## src/rtl/seq_sched_pkg.sv

```systemverilog
// Shared types for the two-source 1101 stream scheduler: scheduler states,
// detector core states and source identifiers.
package seq_sched_pkg;

  typedef enum logic [1:0] {
    ST_IDLE  = 2'd0,
    ST_SHIFT = 2'd1,
    ST_DRAIN = 2'd2
  } sched_state_t;

  typedef enum logic [2:0] {
    S0 = 3'd0,  // nothing matched
    S1 = 3'd1,  // "1"
    S2 = 3'd2,  // "11"
    S3 = 3'd3,  // "110"
    S4 = 3'd4   // "1101" (match)
  } core_state_t;

  localparam logic SRC_A = 1'b0;
  localparam logic SRC_B = 1'b1;

endpackage

```

## src/rtl/seq_1101_core.sv

```systemverilog
// Moore overlapping "1101" detector. Advances one bit per enabled clock;
// clr forces the start state. y is high while the core sits in S4.
module seq_1101_core
  import seq_sched_pkg::*;
(
  input  logic clk,
  input  logic rst_n,
  input  logic en,
  input  logic clr,
  input  logic din,
  output logic y
);

  core_state_t state, nxt;

  // State register with synchronous active-low reset.
  always_ff @(posedge clk) begin
    if (!rst_n) state <= S0;
    else        state <= nxt;
  end

  // Next-state: clear wins, otherwise step only on enabled cycles.
  always_comb begin
    nxt = state;
    if (clr) begin
      nxt = S0;
    end else if (en) begin
      unique case (state)
        S0:      nxt = din ? S1 : S0;
        S1:      nxt = din ? S2 : S0;
        S2:      nxt = din ? S2 : S3;
        S3:      nxt = din ? S4 : S0;
        S4:      nxt = din ? S2 : S0;
        default: nxt = S0;
      endcase
    end
  end

  assign y = (state == S4);

endmodule

```

## src/rtl/seq_stream_sched.sv

```systemverilog
// Round-robin scheduler sharing one serial 1101 detector between sources A
// and B. Words are shifted MSB-first; per-word match counts are reported with
// done and accumulated into saturating per-source totals.
// Optional feature macro: SEQ_SCHED_CARRY_EN -- when defined, detector state
// carries across consecutive words of the same owner (clear only on owner
// change); when undefined, the detector is cleared on every transfer.
module seq_stream_sched
  import seq_sched_pkg::*;
#(
  parameter int WIDTH = 8,
  parameter int CNT_W = 16
) (
  input  logic                   clk,
  input  logic                   rst_n,
  input  logic                   a_valid,
  input  logic [WIDTH-1:0]       a_data,
  output logic                   a_ready,
  input  logic                   b_valid,
  input  logic [WIDTH-1:0]       b_data,
  output logic                   b_ready,
  output logic                   busy,
  output logic                   done,
  output logic                   done_src,
  output logic [$clog2(WIDTH):0] word_matches,
  output logic [CNT_W-1:0]       total_a,
  output logic [CNT_W-1:0]       total_b
);

  localparam int MW = $clog2(WIDTH) + 1;
  localparam int IW = $clog2(WIDTH);
  localparam int SW = ((CNT_W > MW) ? CNT_W : MW) + 1;

  // Add a word count to a total, clamping at the all-ones value.
  function automatic logic [CNT_W-1:0] sat_add(input logic [CNT_W-1:0] t,
                                               input logic [MW-1:0]    a);
    logic [SW-1:0] s;
    s = SW'(t) + SW'(a);
    if (s > SW'({CNT_W{1'b1}})) return {CNT_W{1'b1}};
    else                        return s[CNT_W-1:0];
  endfunction

  sched_state_t   state, nxt;
  logic           rr;
  logic           owner;
  logic [WIDTH-1:0] word;
  logic [IW-1:0]  idx;
  logic [MW-1:0]  cnt;
  logic           en_d;
  logic           grant_a, grant_b, xfer;
  logic           core_en, core_din, core_clr, core_y, hit;

  // The pointer side wins when it is requesting; otherwise the other side.
  assign grant_a = (rr == SRC_A) ? a_valid : (a_valid && !b_valid);
  assign grant_b = (rr == SRC_B) ? b_valid : (b_valid && !a_valid);
  assign a_ready = (state == ST_IDLE) && grant_a;
  assign b_ready = (state == ST_IDLE) && grant_b;
  assign xfer    = (a_valid && a_ready) || (b_valid && b_ready);
  assign busy    = (state != ST_IDLE);

`ifdef SEQ_SCHED_CARRY_EN
  logic prev_valid, prev_owner;
  // Clear only when the owner changes (or on the first word after reset).
  assign core_clr = xfer && (!prev_valid || (prev_owner != b_ready));
`else
  // Every word starts from a clean detector.
  assign core_clr = xfer;
`endif

  // en_d lines up with the core output that reflects the last shifted bit.
  assign hit          = en_d && core_y;
  assign done_src     = done ? owner : 1'b0;
  assign word_matches = done ? (cnt + MW'(hit)) : '0;

  // Scheduler next-state and per-state core drive.
  always_comb begin
    nxt      = state;
    core_en  = 1'b0;
    core_din = 1'b0;
    done     = 1'b0;
    unique case (state)
      ST_IDLE:  if (xfer) nxt = ST_SHIFT;
      ST_SHIFT: begin
        core_en  = 1'b1;
        core_din = word[idx];
        if (idx == '0) nxt = ST_DRAIN;
      end
      ST_DRAIN: begin
        done = 1'b1;
        nxt  = ST_IDLE;
      end
      default:  nxt = ST_IDLE;
    endcase
  end

  // Control state: FSM, round-robin pointer, enable delay, totals.
  always_ff @(posedge clk) begin
    if (!rst_n) begin
      state   <= ST_IDLE;
      rr      <= SRC_A;
      en_d    <= 1'b0;
      total_a <= '0;
      total_b <= '0;
`ifdef SEQ_SCHED_CARRY_EN
      prev_valid <= 1'b0;
      prev_owner <= SRC_A;
`endif
    end else begin
      state <= nxt;
      en_d  <= core_en;
      if (xfer) begin
        rr <= b_ready ? SRC_A : SRC_B;
`ifdef SEQ_SCHED_CARRY_EN
        prev_valid <= 1'b1;
        prev_owner <= b_ready;
`endif
      end
      if (done) begin
        if (owner == SRC_B) total_b <= sat_add(total_b, word_matches);
        else                total_a <= sat_add(total_a, word_matches);
      end
    end
  end

  // Word datapath: capture on transfer, walk the bit index, count matches.
  always_ff @(posedge clk) begin
    if (xfer) begin
      word  <= b_ready ? b_data : a_data;
      owner <= b_ready;
      idx   <= IW'(WIDTH - 1);
      cnt   <= '0;
    end else begin
      if (state == ST_SHIFT) idx <= idx - 1'b1;
      if (hit)               cnt <= cnt + 1'b1;
    end
  end

  seq_1101_core u_core (
    .clk   (clk),
    .rst_n (rst_n),
    .en    (core_en),
    .clr   (core_clr),
    .din   (core_din),
    .y     (core_y)
  );

endmodule
```

## config.mk

```make
export PLATFORM = asap7
export DESIGN_NAME = seq_stream_sched
export DESIGN_NICKNAME = d
export VERILOG_FILES = /design/src/rtl/seq_sched_pkg.sv /design/src/rtl/seq_1101_core.sv /design/src/rtl/seq_stream_sched.sv
export SDC_FILE = /design/constraint.sdc
export NUM_CORES = 1
export LEC_CHECK = 0
export BUFFER_PORTS_ARGS = -buffer_cell BUFx4_ASAP7_75t_R
export CORE_MARGIN = 1
export CORE_UTILIZATION = 30
export CORNER = BC
export DETAILED_ROUTE_END_ITERATION = 10
export HOLD_SLACK_MARGIN = 6.0
export PLACE_DENSITY = 0.48
export SLEW_MARGIN = 20
export SYNTH_ARGS = -nofsm -noshare
export SYNTH_HDL_FRONTEND = slang
export SYNTH_HIERARCHICAL = 1
export SYNTH_MINIMUM_KEEP_SIZE = 0
export SYNTH_SLANG_ARGS = --single-unit
```

## constraint.sdc

```tcl
# times in ps, capacitances in fF
create_clock -name clk -period 740 [get_ports clk]
set_input_delay 111 -clock clk [delete_from_list [all_inputs] [get_ports clk]]
set_output_delay 111 -clock clk [all_outputs]
set_load 2 [all_outputs]
```

==> flow_summary.yaml, run 1 <==
run_status:
  outcome: "completed"
clocking:
  htreeDepth: 2
  cts_resized: 0
  path_clk_slew_ps: 27
  clk_latency_ps: 48
  cts-buffers-inserted: 5
  cts_hold_buf: 0
  cts_root_buffer: "BUFx4"
  post-cts-setup-buffers: 0
  clock-sinks: 55
  clock_path_buffers: 2
  cts_tree: "done"
route:
  wl_m4_um: 76
  viasPerCell: 6.847
  drt_iter0_markers: 84
  routed-wl-m3_um: 486
  dr.pass1.iters: 4
  routedWlPerCell_um: 1.987
  drt-m2-wl_um: 467
  routed_wl_um: 1053
  dr_total_vias: 3629
  ant_nets: 0
  maxUsedRoutingLayer: "M5"
  route.detailed.drc: 0
finish:
  nNetsFinal: 457
  antennaDiodeCount: 0
  final_common_cell: "BUFx4"
  syn_to_final_growth_pct: 17.28
  mostFrequentLayoutCells: "BUFx4, INVx1, DFFHQNx1"
  drive_gt1_share_pct: 39.68
  fin_util_pct: 35.64
  stdcell_count: 530
timing:
  worst_pin_slew_ps: 77.72
  fin_crit_ps: 379.0
  fin_ws_ps: 361.0
  fin_worst_skew_ps: 4.763
  setup_violations: 0
  slew_violations: 0
  finalSetupTns_ps: 0
  finalHoldViolCount: 0
  min_period_over_period_pct: 51.21
  grt_setup_unrepaired: "no"
  fmaxAchievable_mhz: 2639
  relSlewSlack_pct: 75.71
power:
  pwr-share-clk_pct: 29.3
  leakage_nw: 37.34
  p_int_mw: 0.1576
  power_switching_share_pct: 29.19
  power_frac_comb_pct: 13.3
  pwr-share-seq_pct: 57.4
  powerDensity_nw_per_um2: 3845
  switchingPower_mw: 0.06496
  ir_drop_mv: 1.267
placement:
  hpwl_um: 802.5
  place_congestion: 0.5513
  io_buffers: 60
  place_ws_ps: 389.3
  dp.cells: 522
floorplanning:
  row_count: 47
  die_area_um2: 219.8
  die_w_um: 14.83
  start_util_pct: 30.39
  core_um2: 162.4
  num_io_pins: 61
  die_height_um: 14.83
synth:
  synthTopCellsByArea: "DFFHQNx1, XNOR2x2, OA21x2"
  ys_ff_latch: 55
  yosys_most_used_dff: "DFFHQNx1"
  synth_cell_types: 38
  syn_nets: 405
  seq_area_frac_synth_pct: 32.50
  post-synth-top-area-fraction_pct: 32.50
  syn_area_um2: 49.35
  synthArstFlopShare_pct: 0
  synth_warnings: 33
  yosysTopAreaCell: "DFFHQNx1"
  avgSynthCellArea_um2: 0.1289
  synthCells: 383
setup_path:
  end_kind: "output port"
  critPathRequiredTime_ps: 629
  cp.arrival_ps: 268
  critPathKind: "reg2out"
  cp_max_fo: 7
  startpoint_type: "flop"
min_path:
  hp-class: "reg2reg"
grt:
  grt_first_pass_wirelength_um: 1686
  grt_pass1_vias: 3379
  grt_usage_pct: 5.827
  grt_max_degree: 41
  grt-ovfl-total: 0
job:
  maxCapViolations: 0
registers in the layout, indices dropped and copies added, names as in the netlist:
name	flops
cnt	4
en_d	1
idx	3
owner	1
rr	1
state	2
total_a	16
total_b	16
u_core/state	3
word	8
cell families (layout without fill, tap and decap cells):
group	count (synthesis)	count (layout)	synth area share, %
buffers and inverters	78	131	8.685
DFF	55	55	32.50
AOI/OAI and AO/OA	90	90	23.46
xor gates and xnor gates	23	23	7.533
adders and majority gates	2	2	0.8272
and+or+nand+nor	135	135	27.00
worst max-delay path, cell delays in order (launching register included):
cell	delay (ps)
DFFHQNx1	52
INVx2	10
AND3x1	32
INVx2	15
OA31x2	28
OR3x1	39
INVx1	19
BUFx4	23
worst paths after layout:
kind	startpoint	endpoint	slack [ps]	cells past startpoint
worst max-delay path	u_core/state[2]	word_matches[2]	361	7
worst min-delay path	total_b[15]	total_b[15]	37	1
worst max register to register	u_core/state[2]	total_b[10]	389	12
worst min register to register	total_b[15]	total_b[15]	37	1
through the flow:
stage,hold slack [ps],cell area [um2],power [mW]
global route,39.42,57.88,0.2300
detailed placement,36.57,56.79,0.1620
global placement,36.84,56.79,0.1622
floorplan,35.31,49.35,0.1564
CTS,37.79,57.88,0.2248
finish,37.37,57.88,0.2226
Yosys cell counts (2+ instances only):
cell      count
AND2x2        7
AND3x1       16
AND4x1        9
AND5x1        4
AO21x1        7
AO221x1       9
AOI21x1       8
AOI221x1      2
BUFx2        12
BUFx6f        2
DFFHQNx1     55
FAx1          2
INVx1        58
INVx2         4
NAND2x1       7
NAND2x2       2
NOR2x1       22
NOR3x1        4
OA211x2      16
OA21x2       28
OA222x2       2
OA31x2        8
OAI21x1       6
OR2x2        11
OR3x1        17
OR4x1        23
OR5x1        10
XNOR2x1       2
XNOR2x2      21
power groups by stage:
stage,clock network (mW),logic [mW],registers [mW]
after global routing,0.0705,0.0312,0.128
after floorplan,0,0.0272,0.129
final,0.0653,0.0295,0.128
after global placement,0,0.0298,0.132
after CTS,0.0671,0.0299,0.128
after detailed placement,0,0.0298,0.132
metal layers:
| metal | global-route usage (%) | vias to the layer above |
|---|---|---|
| M4 | 2.662 | 26 |
| M2 | 13.49 | 1995 |
| M6 | 0 | 0 |
| M1 | - | 1460 |
| M3 | 10.98 | 148 |
| M7 | 0 | - |
| M5 | 1.339 | 0 |
area by class of cell:
type	count	area (um2)
Fill cell	800	104.5
Multi-Input combinational cell	250	29.03
Sequential cell	55	16.04
Timing Repair Buffer	60	6.124
Inverter	63	2.858
Tap cell	94	2.741
Clock inverter	3	0.5832
Clock buffer	5	0.5103
(Power assumes the default switching activity.)
==> run 2: changes to the inputs <==
Settings changed: ABC_AREA from default to 1.
Clock period 740 ps to 390 ps, I/O delays scaled along.
==> flow_summary.yaml, run 2 <==
power:
  leakage_nw: 37.68
  powerDensity_nw_per_um2: 6792
  total_power_mw: 0.4182
  ir_drop_mv: 2.025
timing:
  min_period_over_period_pct: 86.61
  fin_ws_ps: 52.21
  setup_violations: 0
  worst_pin_slew_ps: 180.2
  fin_crit_ps: 337.8
  fmaxAchievable_mhz: 2960
  finalSetupTns_ps: 0
  relSlewSlack_pct: 43.70
  fin_worst_skew_ps: 3.193
  slew_violations: 0
  grt_setup_unrepaired: "no"
  finalHoldViolCount: 0
grt:
  grt_max_degree: 21
  grt-ovfl-total: 0
  grt_first_pass_wirelength_um: 1654
  grt_pass1_vias: 3532
  grt_usage_pct: 5.569
setup_path:
  r2r_start: "u_core/state[2]"
  crit_chain: "INVx1 > AND3x1 > INVx3 > OAI21x1 > OAI21x1 > NAND2x1 > INVx1 > FAx1 > INVx1 > NAND3x1 > AOI21x1 > NAND3x1 > XOR2x1 > OA21x2"
  cp_max_fo: 6
  cp_slowest_cell: "DFFHQNx1"
  cp-startpoint: "u_core/state[2]"
  r2r_setup_slack_ps: 52
  critPathKind: "reg2reg"
  cpPeakStageDelay_ps: 50
  end_kind: "flop"
  cp.arrival_ps: 378
  critPathRequiredTime_ps: 430
  startpoint_type: "flop"
  r2r-end: "total_a[8]"
  reg2regPathDepth: 14
  cp-endpoint: "total_a[8]"
  cp_common_cell: "INVx1"
synth:
  synthSimpleGateAreaFrac_pct: 26.49
  synth_comb_area_leader: "simple AND/OR/NAND/NOR gates"
  synth_warnings: 33
  synthArstFlopShare_pct: 0
  synth_xor_area_share_pct: 7.656
  syn_area_um2: 52.56
  synth_compound_area_share_pct: 25.49
  synth_fa_ha_area_share_pct: 0.7767
  yosysTopAreaCell: "DFFHQNx1"
  yosys_most_used_dff: "DFFHQNx1"
  seq_area_frac_synth_pct: 30.51
  synth_common_cells: "INVx1, DFFHQNx1, NOR2x1"
  post-synth-top-area-fraction_pct: 30.51
  avgSynthCellArea_um2: 0.1214
  synth_cell_types: 35
  synthCells: 433
  yosys.cell_count.top_type: "INVx1"
  syn_nets: 455
  synthTopCellsByArea: "DFFHQNx1, AOI21x1, NOR2x1"
  ys_ff_latch: 55
clocking:
  cts_tree: "done"
  htreeDepth: 2
  post-cts-setup-buffers: 0
  clock_path_buffers: 2
  clock-sinks: 55
  cts_hold_buf: 0
  cts_root_buffer: "BUFx4"
  cts_resized: 0
  path_clk_slew_ps: 24
  clk_latency_ps: 47
  cts-buffers-inserted: 5
route:
  routed-wl-m3_um: 471
  drt-m2-wl_um: 460
  viasPerCell: 6.122
  dr_total_vias: 3600
  route.detailed.drc: 0
  ant_nets: 0
  drt_iter0_markers: 39
  wl_m4_um: 52
  routed_wl_um: 1021
  routedWlPerCell_um: 1.736
  dr.pass1.iters: 4
placement:
  place_ws_ps: 49.39
  place_congestion: 0.5431
  hpwl_um: 818.1
  io_buffers: 60
  dp.cells: 580
finish:
  mostFrequentLayoutCells: "INVx1, BUFx4, DFFHQNx1"
  top_regs: "total_a x16, total_b x16, word x8"
  nNetsFinal: 513
  fin_util_pct: 36.06
  drive_gt1_share_pct: 27.03
  syn_to_final_growth_pct: 17.14
  stdcell_count: 588
  antennaDiodeCount: 0
  final_common_cell: "INVx1"
job:
  maxCapViolations: 0
floorplanning:
  core_um2: 170.8
  start_util_pct: 30.78
  row_count: 48
  num_io_pins: 61
  die_height_um: 15.24
  die_w_um: 15.24
  die_area_um2: 232.1
min_path:
  hp-class: "in2reg"
run_status:
  outcome: "completed"
-- run 2: area by class of cell --
class | instances | area [um2]
Tap cell | 96 | 2.799
Clock buffer | 5 | 0.5103
Fill cell | 867 | 109.2
Multi-Input combinational cell | 282 | 31.76
Clock inverter | 3 | 0.2916
Timing Repair Buffer | 62 | 6.299
Inverter | 85 | 3.878
Sequential cell | 55 | 16.04
-- run 2: how the worst min path moves through the flow --
stage	startpoint	to	slack, ps	depth (start not counted)
floorplan	total_a[15]	total_a[15]	42	1
global placement	total_a[15]	total_a[15]	44	1
detailed placement	total_a[15]	total_a[15]	44	1
CTS	a_data[7]	word[7]	30	2
global route	a_data[7]	word[7]	28	2
finish	a_data[7]	word[7]	32	2
-- run 2: logic make-up after synthesis --
kind of cell / Yosys count
buf+inv: 96
fa+ha+maj: 2
xor+xnor: 25
simple gates: 136
flops: 55
compound gates: 119
-- run 2: report_power, final --
part           total (mW)  switching, mW  internal, mW  leakage [nW]
Clock               0.117         0.0794        0.0374         0.609
Sequential          0.237        0.00931         0.227          8.86
Combinational      0.0645         0.0325        0.0320          28.2
Total               0.418          0.121         0.297          37.7
-- run 2: per-layer routing --
| layer | vias up | GRT usage, % | share of wire (%) |
|---|---|---|---|
| M1 | 1500 | - | - |
| M2 | 1951 | 12.86 | 45 |
| M3 | 109 | 10.61 | 46 |
| M4 | 40 | 1.804 | 5.1 |
| M5 | 0 | 1.930 | 3.7 |
| M6 | 0 | 0 | 0 |
| M7 | - | 0 | 0 |
-- run 2: worst max-delay path: cells and delay by family, from the launching register on --
family,cells,cell delay (ps)
flops,1,50
compound gates,4,64
buf+inv,4,60
xor+xnor,1,22
fa+ha+maj,1,27
simple gates,4,105
-- run 2: stage by stage --
step | hold slack, ps | instance area (um2)
6_report | 31.87 | 61.57
5_1_grt | 28.45 | 61.57
4_1_cts | 29.75 | 61.57
3_5_place_dp | 44.34 | 60.77
3_3_place_gp | 44.10 | 60.77
2_1_floorplan | 42.39 | 52.56
==> run 3: changes to the inputs <==
Settings changed: PLACE_DENSITY 0.48 to default.
==> flow_summary.yaml, run 3 (synthesized netlist as in run 2, its figures left out) <==
power:
  leakage_nw: 37.73
  pwr-share-seq_pct: 56.3
  ir_drop_mv: 1.895
  p_int_mw: 0.2978
  total_power_mw: 0.4202
  power_frac_comb_pct: 15.3
  pwr-share-clk_pct: 28.4
  powerDensity_nw_per_um2: 6798
  switchingPower_mw: 0.1224
  power_switching_share_pct: 29.12
grt:
  grt-ovfl-total: 0
  grt_first_pass_wirelength_um: 1653
  grt_usage_pct: 5.555
  grt_pass1_vias: 3525
  grt_max_degree: 20
timing:
  finalHoldViolCount: 0
  min_period_over_period_pct: 86.62
  relSlewSlack_pct: 60.91
  finalSetupTns_ps: 0
  fin_worst_skew_ps: 3.621
  worst_pin_slew_ps: 125.1
  setup_violations: 0
  fin_crit_ps: 337.8
  grt_setup_unrepaired: "no"
  fmaxAchievable_mhz: 2960
  slew_violations: 0
route:
  dr.pass1.iters: 3
  routedWlPerCell_um: 1.709
  route.detailed.drc: 0
  routed_wl_um: 1005
  wl_m4_um: 83
  drt-m2-wl_um: 428
  dr_total_vias: 3632
  viasPerCell: 6.177
  drt_iter0_markers: 59
  routed-wl-m3_um: 466
  ant_nets: 0
setup_path:
  end_kind: "flop"
  r2r_setup_slack_ps: 52
  r2r-end: "total_a[8]"
  critPathRequiredTime_ps: 430
  cp-startpoint: "u_core/state[2]"
  cp-endpoint: "total_a[8]"
  startpoint_type: "flop"
  cp.arrival_ps: 378
  reg2regPathDepth: 14
  critPathKind: "reg2reg"
  r2r_start: "u_core/state[2]"
  cp_max_fo: 6
job:
  maxCapViolations: 0
finish:
  drive_gt1_share_pct: 27.03
  finalInstanceArea_um2: 61.82
  nNetsFinal: 513
  final_common_cell: "INVx1"
  top_regs: "total_a x16, total_b x16, word x8"
  antennaDiodeCount: 0
  syn_to_final_growth_pct: 17.61
  fin_util_pct: 36.20
  mostFrequentLayoutCells: "INVx1, BUFx4, DFFHQNx1"
clocking:
  clock_path_buffers: 2
  clock-sinks: 55
  htreeDepth: 2
  post-cts-setup-buffers: 0
  cts_root_buffer: "BUFx4"
  path_clk_slew_ps: 25
  cts-buffers-inserted: 5
  clk_latency_ps: 47
  cts_resized: 0
  cts_tree: "done"
  cts_hold_buf: 0
placement:
  dpl-instance-area_um2: 60.77
  place_congestion: 0.5373
  hpwl_um: 817.6
  io_buffers: 60
floorplanning:
  die_height_um: 15.24
  die_area_um2: 232.1
  row_count: 48
  die_w_um: 15.24
  num_io_pins: 61
  core_um2: 170.8
  start_util_pct: 30.78
min_path:
  min_from: "a_data[7]"
  hp-class: "in2reg"
run_status:
  outcome: "completed"
run 3: power by group through the flow:
stage / Combinational [mW] / Clock, mW / Sequential, mW
after global routing: 0.0684 / 0.129 / 0.238
final: 0.0644 / 0.119 / 0.237
after floorplan: 0.0518 / 0 / 0.244
after global placement: 0.0640 / 0 / 0.245
after CTS: 0.0650 / 0.122 / 0.237
after detailed placement: 0.0649 / 0 / 0.245
run 3: final cells by class:
type / instances / area (um2)
Fill cell: 879 / 108.9
Multi-Input combinational cell: 282 / 31.76
Sequential cell: 55 / 16.04
Timing Repair Buffer: 62 / 6.299
Inverter: 85 / 3.878
Tap cell: 96 / 2.799
Clock inverter: 3 / 0.5395
Clock buffer: 5 / 0.5103
run 3: routing by layer:
layer	GRT usage [%]	part of all wire, %	vias up
M2	12.68	43	1977
M6	0	0	0
M7	0	0	-
M4	2.456	8.3	32
M1	-	-	1500
M5	1.573	2.7	0
M3	10.45	46	123
run 3: worst min-delay path by stage:
stage	slack (ps)	depth (start not counted)	end
floorplan	42	1	total_a[15]
global placement	44	1	total_a[15]
detailed placement	44	1	total_a[15]
CTS	30	2	word[7]
global route	29	2	word[7]
finish	32	2	word[7]
run 3: worst max-delay path, stage by stage, from the launching register on:
cell and delay [ps]:
DFFHQNx1 50, INVx1 15, AND3x1 34, INVx3 11, OAI21x1 12, OAI21x1 17
NAND2x1 19, INVx1 21, FAx1 27, INVx1 13, NAND3x1 18, AOI21x1 17
NAND3x1 35, XOR2x1 22, OA21x2 18
run 3: per-stage QoR:
| stage | std cells | worst slack (ps) | hold slack, ps |
|---|---|---|---|
| 3_5_place_dp | 580 | 48.93 | 43.99 |
| 2_1_floorplan | 433 | 64.64 | 42.39 |
| 4_1_cts | 588 | 50.71 | 30.10 |
| 6_report | 588 | 52.17 | 31.73 |
| 5_1_grt | 588 | 32.89 | 28.66 |
| 3_3_place_gp | 580 | 56.03 | 44.14 |
